[src/rtl/uart_pkg.sv]
// Shared types and constants for the buffered 8N1 UART transmitter.
// Combinational only; no latency or backpressure.
package uart_pkg;

    localparam int DATA_W     = 8;
    localparam int FRAME_BITS = 10;

    typedef enum logic [2:0] {
        IDLE,
        FETCH,
        WAIT,
        START,
        DATA,
        STOP
    } state_t;

endpackage

[src/rtl/fifo_uart_tx_if.sv]
// Upstream-buffer read port plus serial/status outputs of the transmitter.
// Wiring only; the read strobe has one-cycle data latency, and tx_en/empty_flag gate fetching.
interface fifo_uart_tx_if;
    import uart_pkg::*;

    logic              tx_en;
    logic              empty_flag;
    logic [DATA_W-1:0] data_in;
    logic              en_r;
    logic              tx;
    logic              busy;
    logic              frame_done;

    modport master (
        output tx_en, empty_flag, data_in,
        input  en_r, tx, busy, frame_done
    );

    modport slave (
        input  tx_en, empty_flag, data_in,
        output en_r, tx, busy, frame_done
    );

endinterface

[src/rtl/baud_counter.sv]
// Free-running bit-period counter; tick is high on the last cycle of each period.
// A clear restarts the period from zero on the next cycle; no backpressure.
module baud_counter #(
    parameter int CLKS_PER_BIT = 16
) (
    input  logic clk,
    input  logic rst,
    input  logic clear,
    output logic tick
);

    localparam int            CW   = $clog2(CLKS_PER_BIT);
    localparam logic [CW-1:0] LAST = CW'(CLKS_PER_BIT - 1);

    logic [CW-1:0] cnt;

    always_ff @(posedge clk or posedge rst) begin
        if (rst) begin
            cnt <= '0;
        end else if (clear || tick) begin
            cnt <= '0;
        end else begin
            cnt <= cnt + CW'(1);
        end
    end

    assign tick = (cnt == LAST);

endmodule

[src/rtl/fifo_uart_tx.sv]
// Pulls bytes from an upstream buffer and serialises them as 8N1, LSB first.
// 3 cycles from fetch decision to start bit; frames are 10 bit periods; tx_en/empty_flag hold off fetching.
module fifo_uart_tx
    import uart_pkg::*;
#(
    parameter int CLKS_PER_BIT = 16,
    parameter int DATA_W       = uart_pkg::DATA_W
) (
    input  logic           clk,
    input  logic           rst,
    fifo_uart_tx_if.slave  bus
);

    // Index of the last data bit: frame minus start and stop, zero-based.
    localparam logic [2:0] LAST_BIT = 3'(FRAME_BITS - 3);

    state_t            state, nxt;
    logic [DATA_W-1:0] sh, sh_n;
    logic [2:0]        bit_cnt, bit_n;
    logic              armed;
    logic              tick;
    logic              clear;
    logic              tx_d;

    baud_counter #(
        .CLKS_PER_BIT (CLKS_PER_BIT)
    ) u_baud (
        .clk   (clk),
        .rst   (rst),
        .clear (clear),
        .tick  (tick)
    );

    // armed holds off the first fetch until one full cycle after reset release.
    always_ff @(posedge clk or posedge rst) begin
        if (rst) begin
            state   <= IDLE;
            sh      <= '0;
            bit_cnt <= '0;
            armed   <= 1'b0;
            bus.tx  <= 1'b1;
        end else begin
            state   <= nxt;
            sh      <= sh_n;
            bit_cnt <= bit_n;
            armed   <= 1'b1;
            bus.tx  <= tx_d;
        end
    end

    always_comb begin
        nxt   = state;
        sh_n  = sh;
        bit_n = bit_cnt;
        unique case (state)
            IDLE: begin
                if (armed && bus.tx_en && !bus.empty_flag) begin
                    nxt = FETCH;
                end
            end
            FETCH: nxt = WAIT;
            WAIT: begin
                sh_n = bus.data_in;
                nxt  = START;
            end
            START: begin
                if (tick) begin
                    nxt   = DATA;
                    bit_n = '0;
                end
            end
            DATA: begin
                if (tick) begin
                    if (bit_cnt == LAST_BIT) begin
                        nxt = STOP;
                    end else begin
                        bit_n = bit_cnt + 3'd1;
                        sh_n  = sh >> 1;
                    end
                end
            end
            STOP: begin
                if (tick) begin
                    nxt = IDLE;
                end
            end
            default: nxt = IDLE;
        endcase
    end

    // tx is registered from the upcoming state so the line changes exactly on state entry.
    always_comb begin
        tx_d = 1'b1;
        if (nxt == START) begin
            tx_d = 1'b0;
        end else if (nxt == DATA) begin
            tx_d = sh_n[0];
        end
    end

    assign clear          = (nxt != state);
    assign bus.en_r       = (state == FETCH);
    assign bus.busy       = (state != IDLE);
    assign bus.frame_done = (state == STOP) && tick;

endmodule

[src/flat_wrapper.sv]
// flat-port wrapper written by rule: the top's interface ports become plain ports
module fifo_uart_tx_flat import uart_pkg::*;
#(
    parameter int CLKS_PER_BIT = 16,
    parameter int DATA_W       = uart_pkg::DATA_W
)
  (clk, rst, bus_tx_en, bus_empty_flag, bus_data_in, bus_en_r, bus_tx, bus_busy, bus_frame_done);
  fifo_uart_tx_if bus_i ();
  input  logic clk;
  input  logic rst;
  input wire logic [$bits(bus_i.tx_en)-1:0] bus_tx_en;
  input wire logic [$bits(bus_i.empty_flag)-1:0] bus_empty_flag;
  input wire logic [$bits(bus_i.data_in)-1:0] bus_data_in;
  output wire logic [$bits(bus_i.en_r)-1:0] bus_en_r;
  output wire logic [$bits(bus_i.tx)-1:0] bus_tx;
  output wire logic [$bits(bus_i.busy)-1:0] bus_busy;
  output wire logic [$bits(bus_i.frame_done)-1:0] bus_frame_done;
  assign bus_i.tx_en = bus_tx_en;
  assign bus_i.empty_flag = bus_empty_flag;
  assign bus_i.data_in = bus_data_in;
  assign bus_en_r = bus_i.en_r;
  assign bus_tx = bus_i.tx;
  assign bus_busy = bus_i.busy;
  assign bus_frame_done = bus_i.frame_done;
  fifo_uart_tx #(.CLKS_PER_BIT(CLKS_PER_BIT), .DATA_W(DATA_W)) u_core (.clk(clk), .rst(rst), .bus(bus_i));
endmodule
[config.mk]
export PLATFORM = asap7
export DESIGN_NAME = fifo_uart_tx_flat
export DESIGN_NICKNAME = d
export VERILOG_FILES = /design/src/rtl/uart_pkg.sv /design/src/rtl/fifo_uart_tx_if.sv /design/src/rtl/baud_counter.sv /design/src/rtl/fifo_uart_tx.sv /design/src/flat_wrapper.sv
export SDC_FILE = /design/constraint.sdc
export NUM_CORES = 1
export LEC_CHECK = 0
export ABC_AREA = 0
export BUFFER_PORTS_ARGS = -buffer_cell BUFx2_ASAP7_75t_R
export CAP_MARGIN = 5
export CORE_ASPECT_RATIO = 1.25
export CORE_MARGIN = 1
export CORE_UTILIZATION = 35
export CORNER = TC
export CTS_BUF_LIST = BUFx8_ASAP7_75t_R
export DETAILED_ROUTE_END_ITERATION = 10
export GPL_TIMING_DRIVEN = 0
export HOLD_SLACK_MARGIN = 10.0
export PLACE_DENSITY = 0.63
export SLEW_MARGIN = 0
export SYNTH_ARGS = -nofsm -noshare
export SYNTH_HDL_FRONTEND = slang
export SYNTH_SLANG_ARGS = --single-unit
[constraint.sdc]
# times in ps, capacitances in fF
create_clock -name clk -period 970 [get_ports clk]
set_input_delay 48.5 -clock clk [delete_from_list [all_inputs] [get_ports clk]]
set_output_delay 48.5 -clock clk [all_outputs]
set_load 2 [all_outputs]
==> reports/metrics.cfg <==
[die]
core-area_um2=46.1
row_count=28
dieArea_um2=79.3
die_w_um=8.17
pin_count=16
start_util_pct=36.1
die_h_um=9.71

[timing]
fmax_ghz=2.92
min_period_over_period_pct=35.3
finalHoldViolCount=0
skew_ps=1.76
maxSlewHeadroom_pct=45.7
fin_crit_ps=342
worst_slew_pin_slew_ps=174
rsz0062_at_grt=false
setup_violations=0
fin_ws_ps=628
fin_tns_setup_ps=0
maxSlewViolCount=0

[cells_and_area]
layout_common_cells=TIEHIx1, DFFASRHQNx1, BUFx2, INVx1, NOR2x1
final_area_um2=21.0
mostFrequentLayoutCell=TIEHIx1
fin_nets=165
drive_gt1_share_pct=31.6
antenna_cells=0
syn_to_final_growth_pct=25.8

[power]
power_density_mw_per_mm2=5330
finalPower_mw=0.112
peakVddDrop_mv=1.11
leakagePower_nw=14.7

[logic_synthesis]
syn_inst=113
yosysWarnings=1
ys_seq_elements=20
netlist_area_um2=16.7
yosysSeqAreaShare_pct=45.5
avgSynthCellArea_um2=0.147
ys_types=29

[clock_tree]
cts_hold_repair.buffers=0
postCtsSetupBuffers=0
cts.sinks=20
clkLatencyLatePin_ps=45
cts_tree=done
cts_buffers=3
cts_buffer_depth=2
h-tree-depth=1
ctsResizeCount=0
cts-root-buf=BUFx8
path_clk_slew_ps=15

[grt]
overflow=0
grt_max_degree=21
grt_pass1_vias=1133
track_usage_pct=4.82
grt_pass1_wl_um=503

[job]
maxCapViolCount=0

[setup_path]
critPathMaxFanout=10
cp_data_required_time_ps=1010
path_class=flop to flop
arrival_ps=382
reg2reg_setup_slack_ps=628
end_kind=flop
startpoint_type=flop

[place]
io_buffers=15
dpl_cell_area_um2=20.3
hpwl_um=221
post-place-ws_ps=629
gp_congestion=0.487

[detailed_routing]
vias=1140
final_antenna_net_count=0
via_per_inst=5.48
drt_iter0_markers=27
wl_per_cell_um=1.37
drt_wl_total_um=285
route.detailed.drc=0
drtPass1Iterations=4

[run_status]
status=completed

[min_path]
holdCritPathClass=input pin to flop

[kinds of logic after synthesis]
| logic type | synth area share, % |
|---|---|
| compound gates | 20.6 |
| buf+inv | 9.72 |
| other cells | 0.263 |
| xor+xnor | 1.93 |
| simple gates | 22.0 |
| flops | 45.5 |
[critical path, stage by stage (launching register included)]
cell and delay [ps]:
DFFASRHQNx1 81, OR4x1 57, OR5x1 54, BUFx6f 26
AO222x2 44, BUFx6f 19, OR4x1 34, AND2x4 21
[metrics by stage]
step	instances	util, %	hold WS (ps)
floorplan	133	-	59.4
global placement	204	43.9	75.3
detailed placement	204	43.9	76.7
CTS	208	45.4	27.8
global route	208	45.4	27.7
finish	208	45.4	28.0
[routing by layer]
layer / vias to the layer above / routed length [um] / track usage [%]
M4: 7 / 17 / 1.41
M3: 53 / 145 / 9.84
M2: 632 / 114 / 10.7
M1: 448 / - / -
M7: - / 0 / 0
M5: 0 / 7 / 1.53
M6: 0 / 0 / 0
[worst paths after layout]
check	startpoint	endpoint	cells after the start
setup / recovery	u_core.u_baud.cnt[0]$_DFF_PP0_	u_core.bus.tx$_DFF_PP1_	7
hold / removal	bus_data_in[7]	u_core.sh[7]$_DFFE_PP0P_	2
setup reg to reg	u_core.u_baud.cnt[0]$_DFF_PP0_	u_core.bus.tx$_DFF_PP1_	7
hold reg to reg	u_core.sh[1]$_DFFE_PP0P_	u_core.sh[1]$_DFFE_PP0P_	2
max in group asynchronous	rst	u_core.bus.tx$_DFF_PP1_	2
min in group asynchronous	rst	u_core.sh[1]$_DFFE_PP0P_	2
[Yosys cell counts (all sizes together)]
cell       instances  share of area (%)
AND2               8                4.6
AND3               7                3.7
AND4               3                1.8
AND5               1               0.70
AO21               5                2.6
AO221              6                5.3
AO222              1                1.1
AO31               1                1.4
AO32               1               0.70
AO33               1               0.88
AOI21              3                2.1
BUF                6                4.8
DFFASRHQN         20                 46
INV               18                4.9
NAND2              1               0.53
NOR2               8                4.2
NOR3               2                1.9
OA21               5                3.1
OA211              1               0.70
OAI21              4                2.8
OR2                2                1.1
OR3                3                1.6
OR4                2                1.2
OR5                1               0.70
TIEHI              1               0.26
XOR2               2                1.9
[where the power goes]
group	switching, mW	internal [mW]	total [mW]
Clock	0.00778	0.0140	0.0217
Combinational	0.0226	0.0258	0.0484
Sequential	0.00715	0.0344	0.0415
[registers in the layout, indices dropped and copies added, names as in the netlist]
signal,count
u_core.sh,8
u_core.u_baud.cnt,4
u_core.bit_cnt,3
u_core.state,3
u_core.armed,1
u_core.bus.tx,1
[final cells by class]
cell class	count	area, um^2
Buffer	6	0.802
Clock buffer	4	0.700
Fill cell	247	25.2
Inverter	18	0.816
Multi-Input combinational cell	68	7.41
Sequential cell	20	7.58
Tap cell	56	1.63
Tie cell	21	0.919
Timing Repair Buffer	15	1.09
Note: power is estimated with default switching activity, not from simulation.
